## src/rtl/pmem_arb_pkg.sv

```systemverilog
// Shared types and default widths for the I/D physical-memory port arbiter.
package pmem_arb_pkg;
  localparam int PMEM_ADDR_W = 32;
  localparam int PMEM_LINE_W = 256;

  typedef enum logic [1:0] {ARB_IDLE, ARB_GRANT_I, ARB_GRANT_D, ARB_TURN} arb_state_t;
  typedef enum logic {REQ_I = 1'b0, REQ_D = 1'b1} req_id_t;
endpackage

```

## src/rtl/arb_rr2.sv

```systemverilog
// Two-way round-robin picker: on a tie the side that did not win last time goes.
module arb_rr2 (
  input  logic [1:0] req,
  input  logic       last,
  output logic       gnt_valid,
  output logic       gnt_id
);
  always_comb begin
    gnt_valid = |req;
    if (&req) gnt_id = ~last;
    else      gnt_id = req[1];
  end
endmodule

```

## src/rtl/pmem_arbiter.sv

```systemverilog
// Shares one line-wide memory port between I-cache and D-cache; one grant at a
// time, held until mem_resp, followed by a single dead TURN cycle.
module pmem_arbiter
  import pmem_arb_pkg::*;
#(
  parameter int ADDR_W = PMEM_ADDR_W,
  parameter int LINE_W = PMEM_LINE_W
) (
  input  logic              clk,
  input  logic              rst_n,
  input  logic              i_read,
  input  logic              i_write,
  input  logic [ADDR_W-1:0] i_addr,
  input  logic [LINE_W-1:0] i_wdata,
  output logic              i_resp,
  output logic [LINE_W-1:0] i_rdata,
  input  logic              d_read,
  input  logic              d_write,
  input  logic [ADDR_W-1:0] d_addr,
  input  logic [LINE_W-1:0] d_wdata,
  output logic              d_resp,
  output logic [LINE_W-1:0] d_rdata,
  output logic              mem_read,
  output logic              mem_write,
  output logic [ADDR_W-1:0] mem_addr,
  output logic [LINE_W-1:0] mem_wdata,
  input  logic              mem_resp,
  input  logic [LINE_W-1:0] mem_rdata
);
  arb_state_t state, state_nxt;
  req_id_t    last_grant;
  logic       gnt_valid, gnt_id;

  arb_rr2 u_rr (
    .req      ({d_read | d_write, i_read | i_write}),
    .last     (last_grant),
    .gnt_valid(gnt_valid),
    .gnt_id   (gnt_id)
  );

  // last_grant starts at D so the first tie after reset goes to I.
  always_ff @(posedge clk or negedge rst_n) begin
    if (!rst_n) begin
      state      <= ARB_IDLE;
      last_grant <= REQ_D;
    end else begin
      state <= state_nxt;
      if (state == ARB_IDLE && gnt_valid) last_grant <= req_id_t'(gnt_id);
    end
  end

  always_comb begin
    state_nxt = state;
    unique case (state)
      ARB_IDLE:    if (gnt_valid) state_nxt = gnt_id ? ARB_GRANT_D : ARB_GRANT_I;
      ARB_GRANT_I,
      ARB_GRANT_D: if (mem_resp) state_nxt = ARB_TURN;
      ARB_TURN:    state_nxt = ARB_IDLE;
      default:     state_nxt = ARB_IDLE;
    endcase
  end

  // Requests pass straight through while granted; a dropped request drops the strobe.
  always_comb begin
    mem_read  = 1'b0;
    mem_write = 1'b0;
    mem_addr  = '0;
    mem_wdata = '0;
    i_resp    = 1'b0;
    d_resp    = 1'b0;
    unique case (state)
      ARB_GRANT_I: begin
        mem_read  = i_read;
        mem_write = i_write;
        mem_addr  = i_addr;
        mem_wdata = i_wdata;
        i_resp    = mem_resp;
      end
      ARB_GRANT_D: begin
        mem_read  = d_read;
        mem_write = d_write;
        mem_addr  = d_addr;
        mem_wdata = d_wdata;
        d_resp    = mem_resp;
      end
      default: ;
    endcase
  end

  assign i_rdata = mem_rdata;
  assign d_rdata = mem_rdata;

  a_resp_onehot: assert property (@(posedge clk) disable iff (!rst_n) !(i_resp && d_resp));
  a_quiet_idle_turn: assert property (@(posedge clk) disable iff (!rst_n)
    (state == ARB_IDLE || state == ARB_TURN) |-> !(mem_read || mem_write || i_resp || d_resp));
  a_i_rw_excl: assert property (@(posedge clk) disable iff (!rst_n) !(i_read && i_write));
  a_d_rw_excl: assert property (@(posedge clk) disable iff (!rst_n) !(d_read && d_write));
endmodule
```

## config.mk

```make
export PLATFORM = asap7
export DESIGN_NAME = pmem_arbiter
export DESIGN_NICKNAME = d
export VERILOG_FILES = /design/src/rtl/pmem_arb_pkg.sv /design/src/rtl/arb_rr2.sv /design/src/rtl/pmem_arbiter.sv
export SDC_FILE = /design/constraint.sdc
export NUM_CORES = 1
export LEC_CHECK = 0
export BUFFER_PORTS_ARGS = -buffer_cell BUFx2_ASAP7_75t_R
export CELL_PAD_IN_SITES_DETAIL_PLACEMENT = 1
export CELL_PAD_IN_SITES_GLOBAL_PLACEMENT = 2
export CORE_AREA = 1 1 55.4 55.6
export CORNER = TC
export DETAILED_ROUTE_END_ITERATION = 16
export DIE_AREA = 0 0 56.4 56.6
export GPL_TIMING_DRIVEN = 0
export PLACE_DENSITY = 0.43
export SYNTH_ARGS = -nofsm -noshare
export SYNTH_HDL_FRONTEND = slang
export SYNTH_SLANG_ARGS = --single-unit
```

## constraint.sdc

```tcl
# times in ps, capacitances in fF
create_clock -name clk -period 650 [get_ports clk]
set_input_delay 130 -clock clk [delete_from_list [all_inputs] [get_ports clk]]
set_output_delay 130 -clock clk [all_outputs]
set_load 10 [all_outputs]
```

After elaboration in Yosys (flattened, before gate mapping)
Cells that the tools add are included.
- div/mod/pow operators: 0
- multiplexer cells: 11
- equality and inequality tests: 5
- $add $sub $neg: 0
- shift-type cells: 0
- reductions and logical operators: 6
- multipliers: 0
- bitwise gates (word level): 3
- order comparisons: 0
- operators by type and width (operator ; count):
    one-hot mux 256 bit (2 select lines) ; 1
    one-hot mux 32 bit (2 select lines) ; 1
    2-to-1 mux 2 bit ; 3
    one-hot mux 2 bit (3 select lines) ; 1
    equality test 2 bit (second input constant) ; 2
    inequality test 2 bit (second input constant) ; 2
    one-hot mux 1 bit (2 select lines) ; 2
    AND reduction 2 bit ; 2
    OR reduction 2 bit ; 2
    2-to-1 mux 1 bit ; 3
    equality test 2 x 1 -> 1 bit (second input constant) ; 1
    logical NOT 2 bit ; 1
    bitwise OR 1 bit ; 2
    logical AND 1 bit ; 1
    NOT 1 bit ; 1
- ROM bits: 0
- input bits: 839
- flip-flop bits (word level): 3
- latch bits: 0
- memories: 0
- logic and storage cells: 27
- bits in writable memories: 0

Logic depth before layout (Yosys ltp)
Gate-level depths: netlist (run 1).
- word-level depth: 6
- gate-level depth with buffers: 5

By module
A second synthesis (run 1) with hierarchy kept.
- cell total of the unflattened synthesis: 892
- area, all modules: 88.005 µm²
- by module, submodules not included (module ; cells each ; area each (µm²) ; seq. area each (µm²) ; instances):
    pmem_arbiter ; 889 ; 87.742 ; 1.137 ; 1
    arb_rr2 ; 3 ; 0.262 ; 0.000 ; 1

Worst setup path before layout (run 1)
No wires, ideal clock.
- path type: reg2out
- start point: reg state[0]
- end point: out mem_wdata[100]
- slack: 313.9 ps
- data arrival time: 206.1 ps
- path buffers: 2
- cell stages (with the launch flop): 6
- required time: 520.0 ps
- cell sequence: DFFASRHQNx1 > INVx2 > AND2x4 > BUFx12f > BUFx6f > AO22x2
- longest elaborated chain between the ends: 2
- elaborated cells on any way between the ends: 3
- those cells by class: 2 x eq/ne; 1 x mux
- RTL lines (item ; line ; source):
    from (decl) ; pmem_arbiter.sv:30 ; arb_state_t state, state_nxt;
    from (signal assigned) ; pmem_arbiter.sv:47 ; state <= state_nxt;
    equality test 2 bit / equality test 2 x 1 -> 1 bit (equally long branches) ; pmem_arbiter.sv:71 ; unique case (state)
    one-hot mux 256 bit (2 select lines) (*) ; pmem_arbiter.sv:71 ;
    to (decl) ; pmem_arbiter.sv:26 ; output logic [LINE_W-1:0] mem_wdata,
Every way passes the cells marked *; elsewhere a longest branch is shown, timed or not.

Worst setup path after layout (run 1)
- start point: reg state[0]
- end point: out mem_wdata[160]
Same word-level chain as after synthesis.

==> impl_metrics.env, run 1 <==
export IMPL_synth_area_um2=90.3
export IMPL_die_h_um=56.6
export IMPL_worstHoldPathCells=1
export IMPL_drc=0
export IMPL_cts_sinks=3
export IMPL_area_growth_pct=133
export IMPL_gr_usage_all_layers_pct=7.64
export IMPL_io_buffers=1386
export IMPL_dieArea_um2=3190
export IMPL_setup_viol=0
export IMPL_hold_path_class="flop to flop"
export IMPL_grt_pass1_wl_um=24400
export IMPL_vias_per_cell=6.00
export IMPL_ys_seq_elements=3
export IMPL_grt_pass1_vias=15700
export IMPL_ios=1643
export IMPL_synthDistinctLibCells=20
export IMPL_worst_pin_slew_ps=129
export IMPL_rows=201
export IMPL_clk_pin_slew_worst_paths_ps=7
export IMPL_antenna_cells=0
export IMPL_coreArea_um2=2950
export IMPL_h_tree_depth=1
export IMPL_hold_violations=0
export IMPL_initial_utilization_pct=3.06
export IMPL_cts_tree="built"
export IMPL_worst_setup_path_start_kind="flop"
export IMPL_cts_buffers=3
export IMPL_syn_mean_instance_area_um2=0.102
export IMPL_cts_resized_gates=0
export IMPL_root_buffer="BUFx16f"
export IMPL_grt_max_degree=11
export IMPL_rsz0062_at_grt="no"
export IMPL_holdWs_ps=67.5
export IMPL_clk_latency_ps=34
export IMPL_drive_above_1_share_pct=99.3
export IMPL_finalCritPeriodShare_pct=74.0
export IMPL_layout_nets=3118
export IMPL_routedWlPerCell_um=7.49
export IMPL_period_needed_ps=481
export IMPL_drt_initial_drc_count=113
export IMPL_critPathArrivalTime_ps=351
export IMPL_wl_m4_um=5380
export IMPL_required_ps=520
export IMPL_cts_hold_buf=0
export IMPL_fmax_mhz=2080
export IMPL_end_kind="output port"
export IMPL_status="finished clean"
export IMPL_die_x_um=56.4
export IMPL_reg2reg_depth=4
export IMPL_placedCellCount=2879
export IMPL_grt_ovfl_total=0
export IMPL_clock_path_buffers=2
export IMPL_wl_m2_um=5780
export IMPL_dp_hpwl_um=21000
export IMPL_critPathMaxFanout=10
export IMPL_ys_seq_area_share_pct=1.26
export IMPL_antenna_left=0
export IMPL_ir_drop_v=0.00423
export IMPL_vias=17300
export IMPL_p_per_area_nw_per_um2=11400
export IMPL_maxCapViolCount=0
export IMPL_setup_tns_ps=0
export IMPL_final_cell_area_um2=210
export IMPL_clock_skew_ps=0.800
export IMPL_path_class="flop to output port"
export IMPL_routabilityCongestion=0.700
export IMPL_totalWireLength_um=21600
export IMPL_dr_pass1_iters=3
export IMPL_relSlewSlack_pct=59.6
export IMPL_final_max_slew_viol_count=0
export IMPL_route_m3_wl_um=7930
export IMPL_static_leakage_power_uw=0.185
export IMPL_postSynthCellCount=886
export IMPL_dpl_cell_area_um2=209
export IMPL_yosysWarnings=1
export IMPL_finalNonFillerCells=2883
export IMPL_post_cts_setup_buffer_count=0
[registers in the layout (all words and copies together) (netlist names)]
signal,cells
last_grant,1
state,2
[layout by cell type (no fill, tap or decap)]
master,count
BUFx16f,3
OA211x2,1
TIEHIx1,3
AND2x4,2
INVx1,1
BUFx2,1900
BUFx3,29
OAI21x1,2
BUFx4f,2
AO22x2,290
OR3x1,1
OAI22x1,1
AND3x1,2
AND2x2,1
NAND2x1,1
AO221x1,1
OA21x2,1
BUFx6f,29
INVx2,2
DFFASRHQNx1,3
BUFx12f,3
[cells in the mapped netlist (all sizes together)]
cell type | instances | area, µm²
INV | 3 | 0.160
BUF | 576 | 45.2
DFFASRHQN | 3 | 1.14
OAI21 | 2 | 0.233
OR3 | 1 | 0.0875
OAI22 | 1 | 0.146
AO221 | 1 | 0.146
AND2 | 3 | 0.379
OA211 | 1 | 0.117
AND3 | 2 | 0.175
NAND2 | 1 | 0.0875
TIEHI | 1 | 0.0437
AO22 | 290 | 42.3
OA21 | 1 | 0.102
[final timing paths]
path / start / to / slack (ps)
worst max-delay path: state[0]$_DFFE_PN0P_ / mem_wdata[160] / 169
worst min-delay path: last_grant$_DFFE_PN1P_ / last_grant$_DFFE_PN1P_ / 68
worst max register to register: state[0]$_DFFE_PN0P_ / state[1]$_DFFE_PN0P_ / 445
worst min register to register: last_grant$_DFFE_PN1P_ / last_grant$_DFFE_PN1P_ / 68
max in group asynchronous: rst_n / last_grant$_DFFE_PN1P_ / 536
min in group asynchronous: rst_n / state[1]$_DFFE_PN0P_ / 92
[critical path: stages, from the launching register on]
cell and delay [ps]:
DFFASRHQNx1 79, INVx2 17, AND2x4 31, BUFx12f 23, BUFx6f 49, AO22x2 35, BUFx2 38
[cell type report]
type | count | area, µm²
Fill cell | 12100 | 2740
Timing Repair Buffer | 1386 | 101
Buffer | 576 | 45.2
Multi-Input combinational cell | 303 | 43.8
Tap cell | 605 | 17.6
Sequential cell | 3 | 1.14
Clock buffer | 4 | 1.04
Inverter | 3 | 0.160
Tie cell | 3 | 0.131
[per-layer routing]
| metal | track usage [%] | share of wire (%) |
|---|---|---|
| M5 | 4.69 | 11 |
| M4 | 10.3 | 25 |
| M3 | 12.5 | 37 |
| M7 | 0 | 0 |
| M2 | 11.0 | 27 |
| M6 | 0.400 | 0.55 |
[per-stage QoR]
step | setup WS [ps] | utilization, % | power, µW
2_1_floorplan | 314 | - | 1710
5_1_grt | 142 | 7.13 | 2470
3_5_place_dp | 203 | 7.09 | 2390
3_3_place_gp | 206 | 7.09 | 2400
4_1_cts | 166 | 7.13 | 2440
6_report | 169 | 7.13 | 2400
[logic make-up after synthesis]
family / Yosys count / synth area share, %
compound gates: 296 / 47.7
buf+inv: 579 / 50.2
flops: 3 / 1.26
other cells: 1 / 0.0484
simple gates: 7 / 0.807
[report_power, final]
part,internal [µW],switching [µW]
sequential,9.80,5.13
combinational,670,1680
clock,33.2,5.89
total,713,1690
No activity file was read; power rests on OpenSTA's default activity.
==> run 2: changes to the inputs <==
PLACE_DENSITY = 0.44   (was 0.43)
clock period = 400 ps   (was 650 ps; I/O delays follow)
==> run 2 against run 1 <==
The flow now finishes with violations (setup timing); cell area up 10%; clock skew fell by 0.11 ps; combinational power increased by 89%; worst hold slack worse by 28 ps; clock power increased by 61%; sequential share of layout area fell by 0.050 points; final cell count grew 1.5%; register-to-register slack lost 260 ps.
==> impl_metrics.env, run 2 (same netlist as run 1, synthesis figures left out) <==
export IMPL_status="complete, but fails checks"
export IMPL_violations="setup timing"
export IMPL_initial_utilization_pct=3.06
export IMPL_slowest_stage="DFFASRHQNx1"
export IMPL_worst_pin_slew_ps=84.3
export IMPL_final_cell_area_um2=232
export IMPL_rrSetupSlack_ps=180
export IMPL_mostFrequentLayoutCell="BUFx2"
export IMPL_fin_ws_ps=-1.43
export IMPL_required_ps=320
export IMPL_path_class="flop to output port"
export IMPL_drc=0
export IMPL_grt_ovfl_total=0
export IMPL_finalCritPeriodShare_pct=100
export IMPL_layout_nets=3162
export IMPL_largest_register="state"
export IMPL_seq_area_um2=1.14
export IMPL_cts_sinks=3
export IMPL_vias_per_cell=5.86
export IMPL_die_h_um=56.6
export IMPL_rsz0062_at_grt="yes"
export IMPL_hold_violations=0
export IMPL_cpPeakStageDelay_ps=56
export IMPL_grt_pass1_wl_um=24600
export IMPL_period_needed_ps=401
export IMPL_vias=17100
export IMPL_multiInputGateArea_um2=43.8
export IMPL_cts_tree="built"
export IMPL_maxCapViolCount=0
export IMPL_dr_pass1_iters=4
export IMPL_ios=1643
export IMPL_largest_reg_flops=2
export IMPL_critPathArrivalTime_ps=321
export IMPL_ir_drop_v=0.00696
export IMPL_area_growth_pct=157
export IMPL_hold_path_class="input pin to asynchronous set/reset pin"
export IMPL_grt_max_degree=11
export IMPL_fmax_mhz=2490
export IMPL_cp_buffers_inverters=8
export IMPL_fillCellCount=12000
export IMPL_clock_path_buffers=2
export IMPL_clock_skew_ps=0.695
export IMPL_cts_buffers=3
export IMPL_die_x_um=56.4
export IMPL_drive_above_1_share_pct=99.4
export IMPL_p_total_uw=4540
export IMPL_antenna_cells=0
export IMPL_setup_tns_ps=-6.46
export IMPL_layout_common_cells="BUFx2, AO22x2, BUFx6f"
export IMPL_dieArea_um2=3190
export IMPL_worst_setup_path_start_kind="flop"
export IMPL_p_per_area_nw_per_um2=19600
export IMPL_h_tree_depth=1
export IMPL_final_max_slew_viol_count=0
export IMPL_gr_usage_all_layers_pct=7.71
export IMPL_clk_latency_ps=34
export IMPL_relSlewSlack_pct=73.6
export IMPL_static_leakage_power_uw=0.232
export IMPL_routabilityCongestion=0.680
export IMPL_dp_slack_ps=-18.5
export IMPL_totalWireLength_um=21800
export IMPL_drt_initial_drc_count=116
export IMPL_rows=201
export IMPL_grt_pass1_vias=15900
export IMPL_dp_hpwl_um=21000
export IMPL_clk_pin_slew_worst_paths_ps=6
export IMPL_path_delay_family="buffers and inverters"
export IMPL_cp_cell_sequence="BUFx3, INVx2, AND2x4, BUFx6f, BUFx12f, BUFx6f, BUFx12f, BUFx12f, AO22x2, BUFx6f"
export IMPL_largestRegisters="state x2, last_grant x1"
export IMPL_routedWlPerCell_um=7.45
export IMPL_setup_viol=8
export IMPL_fin_util_pct=7.86
export IMPL_dpl_cell_area_um2=209
export IMPL_antenna_left=0
export IMPL_root_buffer="BUFx16f"
export IMPL_io_buffers=1386
export IMPL_coreArea_um2=2950
export IMPL_end_kind="output port"
export IMPL_critPathMaxFanout=6
-- run 2: cell count changes in the layout (fill, tap and decap cells not counted) --
| cell | delta |
|---|---|
| BUFx4 | +1 |
| BUFx6f | +144 |
| BUFx3 | +35 |
| BUFx4f | +27 |
| BUFx16f | +1 |
| BUFx2 | -195 |
| BUFx12f | +31 |
-- run 2: report_power, final --
| group | total (µW) | internal (µW) | switching [µW] |
|---|---|---|---|
| registers | 19.6 | 15.9 | 3.69 |
| logic | 4450 | 1610 | 2840 |
| clock network | 63.0 | 53.9 | 9.03 |
| total | 4540 | 1680 | 2850 |
-- run 2: worst paths after layout --
| check | start | end | depth (start not counted) |
|---|---|---|---|
| worst max-delay path | state[0]$_DFFE_PN0P_ | mem_wdata[36] | 10 |
| worst min-delay path | rst_n | state[1]$_DFFE_PN0P_ | 1 |
| worst max register to register | state[0]$_DFFE_PN0P_ | state[1]$_DFFE_PN0P_ | 7 |
| worst min register to register | last_grant$_DFFE_PN1P_ | last_grant$_DFFE_PN1P_ | 1 |
| max in group asynchronous | rst_n | last_grant$_DFFE_PN1P_ | 1 |
| min in group clk | last_grant$_DFFE_PN1P_ | last_grant$_DFFE_PN1P_ | 1 |
-- run 2: per-layer routing --
metal	routed length [µm]	share of wire, %	vias to the layer above	GRT usage, %
M2	5720	26	8172	10.9
M4	5290	24	1037	10.1
M1	-	-	5539	-
M7	0	0	-	0
M5	2730	12	10	5.28
M6	31	0.14	8	0.104
M3	8040	37	2381	12.7
-- run 2: cell type report --
| class | count | share of cell area [%] |
|---|---|---|
| Tap cell | 605 | 7.62 |
| Timing Repair Buffer | 1432 | 52.0 |
| Multi-Input combinational cell | 303 | 18.9 |
| Clock buffer | 4 | 0.447 |
| Inverter | 3 | 0.0692 |
| Sequential cell | 3 | 0.491 |
| Tie cell | 3 | 0.0567 |
| Buffer | 574 | 20.4 |
-- run 2: worst reg2reg max path, stage delays in order (launching register included) --
cell,delay (ps)
DFFASRHQNx1,58
BUFx3,25
INVx2,9
AND2x4,21
BUFx6f,19
BUFx3,19
BUFx12f,19
AO221x1,31
-- run 2: repair_timing --
item / in CTS / in global routing
setup endpoints to repair: 147 / 203
hold buffers: 0 / 0
pin swaps: 2 / 30
endpoints found under the hold margin: 0 / 0
setup buffers: 13 / 19
cloned: 5 / 9
gates resized for setup: 167 / 432
-- run 2: through the flow --
stage	std cells	hold WS (ps)
6_report	2927	39.7
2_1_floorplan	888	53.3
3_5_place_dp	2879	65.0
3_3_place_gp	2879	63.8
4_1_cts	2901	39.9
5_1_grt	2927	40.8
==> run 3: changes to the inputs <==
SETUP_SLACK_MARGIN = 2.0   (was not set)
TNS_END_PERCENT = 10   (was not set)
==> run 3 against run 2 <==
Setup slack got worse by 4.4 ps; global-route usage about the same; register-to-register slack about the same; the flow still finishes with violations (setup timing); non-clock buffer count decreased by 16; count of clock-buffer cells in the layout unchanged; clock skew unchanged; critical path depth decreased by 1; sequential cell count unchanged.
==> impl_metrics.env, run 3 (same netlist as run 1, synthesis figures left out) <==
export IMPL_end_kind="output port"
export IMPL_fillCellCount=12100
export IMPL_layout_nets=3146
export IMPL_mostFrequentLayoutCell="BUFx2"
export IMPL_initial_utilization_pct=3.06
export IMPL_coreArea_um2=2950
export IMPL_routabilityCongestion=0.680
export IMPL_drt_initial_drc_count=117
export IMPL_area_growth_pct=151
export IMPL_finalNonFillerCells=2911
export IMPL_path_class="flop to output port"
export IMPL_vias=17100
export IMPL_setup_tns_ps=-6.24
export IMPL_clock_skew_ps=0.695
export IMPL_routedWlPerCell_um=7.47
export IMPL_critPathMaxFanout=10
export IMPL_dieArea_um2=3190
export IMPL_maxCapViolCount=0
export IMPL_period_needed_ps=406
export IMPL_hold_violations=0
export IMPL_fmax_mhz=2460
export IMPL_grt_max_degree=11
export IMPL_clock_path_buffers=2
export IMPL_setup_viol=2
export IMPL_antenna_left=0
export IMPL_route_m3_wl_um=8000
export IMPL_cts_tree="built"
export IMPL_rrSetupSlack_ps=180
export IMPL_finalCritPeriodShare_pct=101
export IMPL_wl_m4_um=5280
export IMPL_fin_ws_ps=-5.79
export IMPL_die_h_um=56.6
export IMPL_grt_pass1_vias=15900
export IMPL_cts_hold_buf=0
export IMPL_drc=0
export IMPL_io_buffers=1386
export IMPL_violations="setup timing"
export IMPL_rsz0062_at_grt="yes"
export IMPL_totalWireLength_um=21700
export IMPL_vias_per_cell=5.89
export IMPL_relSlewSlack_pct=75.7
export IMPL_rows=201
export IMPL_wl_m2_um=5710
export IMPL_cpPeakStageDelay_ps=59
export IMPL_cp_buffers_inverters=7
export IMPL_cp_cell_sequence="BUFx3, INVx2, AND2x4, BUFx6f, BUFx3, BUFx12f, BUFx6f, AO22x2, BUFx3"
export IMPL_cts_sinks=3
export IMPL_clk_pin_slew_worst_paths_ps=6
export IMPL_worst_setup_path_start_kind="flop"
export IMPL_dp_hpwl_um=21000
export IMPL_fin_util_pct=7.69
export IMPL_hold_path_class="input pin to asynchronous set/reset pin"
export IMPL_final_max_slew_viol_count=0
export IMPL_holdWs_ps=39.8
export IMPL_dr_pass1_iters=4
export IMPL_static_leakage_power_uw=0.221
export IMPL_h_tree_depth=1
export IMPL_largest_reg_flops=2
export IMPL_path_delay_family="buffers and inverters"
export IMPL_ir_drop_v=0.00777
export IMPL_root_buffer="BUFx16f"
export IMPL_placedCellCount=2879
export IMPL_crit_top_cell="BUFx3"
export IMPL_clk_latency_ps=34
export IMPL_worst_pin_slew_ps=77.9
export IMPL_critPathArrivalTime_ps=326
export IMPL_ios=1643
export IMPL_largestRegisters="state x2, last_grant x1"
export IMPL_largest_register="state"
export IMPL_p_per_area_nw_per_um2=19400
export IMPL_cts_buffers=3
export IMPL_r2r_start="state[0]$_DFFE_PN0P_"
export IMPL_slowest_stage="DFFASRHQNx1"
export IMPL_layout_common_cells="BUFx2, AO22x2, BUFx6f, BUFx3, BUFx4f"
export IMPL_reg2reg_depth=7
export IMPL_grt_pass1_wl_um=24600
export IMPL_required_ps=320
export IMPL_die_x_um=56.4
export IMPL_drive_above_1_share_pct=99.3
export IMPL_grt_ovfl_total=0
export IMPL_r2r_end="state[1]$_DFFE_PN0P_"
export IMPL_status="complete, but fails checks"
export IMPL_gr_usage_all_layers_pct=7.71
export IMPL_antenna_cells=0
[run 3: power by group]
part	switching, µW	internal [µW]
logic	2810	1520
registers	3.77	15.9
clock network	9.03	53.9
total	2820	1590
[run 3: worst max-delay path by stage]
stage,startpoint,end,slack [ps],depth (start not counted)
detailed placement,state[0]$_DFFE_PN0P_,mem_wdata[157],-18,6
floorplan,state[0]$_DFFE_PN0P_,mem_wdata[100],114,5
global route,state[0]$_DFFE_PN0P_,mem_wdata[157],-24,8
CTS,state[0]$_DFFE_PN0P_,mem_wdata[157],-7,8
global placement,state[0]$_DFFE_PN0P_,mem_wdata[157],-17,6
finish,state[0]$_DFFE_PN0P_,mem_wdata[242],-6,9
[run 3: what timing repair did]
| item | 4_1_cts | 5_1_grt |
|---|---|---|
| gates cloned | 5 | 2 |
| endpoints found under the hold margin | 0 | 0 |
| resized for setup | 204 | 342 |
| setup endpoints to repair | 150 | 217 |
| setup buffers | 13 | 10 |
| pin swaps | 2 | 27 |
[run 3: layout make-up]
type	instances	area (µm²)	share of cell area, %
timing repair buffer	1416	116	51.4
buffer	574	46.4	20.5
multi-input combinational	303	43.8	19.3
tap	605	17.6	7.78
sequential	3	1.14	0.502
clock buffer	4	1.04	0.457
inverter	3	0.160	0.0708
tie	3	0.131	0.0579
[run 3: stage by stage]
stage                     total power [µW]  cell area [µm²]  setup slack (ps)
after floorplan                       2780             90.4               114
after global placement                3880              209             -16.9
after detailed placement              3880              209             -18.5
after CTS                             4180              217             -6.89
after global routing                  4530              227             -23.9
final                                 4410              227             -5.79
[run 3: routing by layer]
layer / track usage [%] / part of all wire (%)
M2: 10.9 / 26
M3: 12.7 / 37
M4: 10.1 / 24
M5: 5.28 / 13
M6: 0.104 / 0.14
M7: 0 / 0
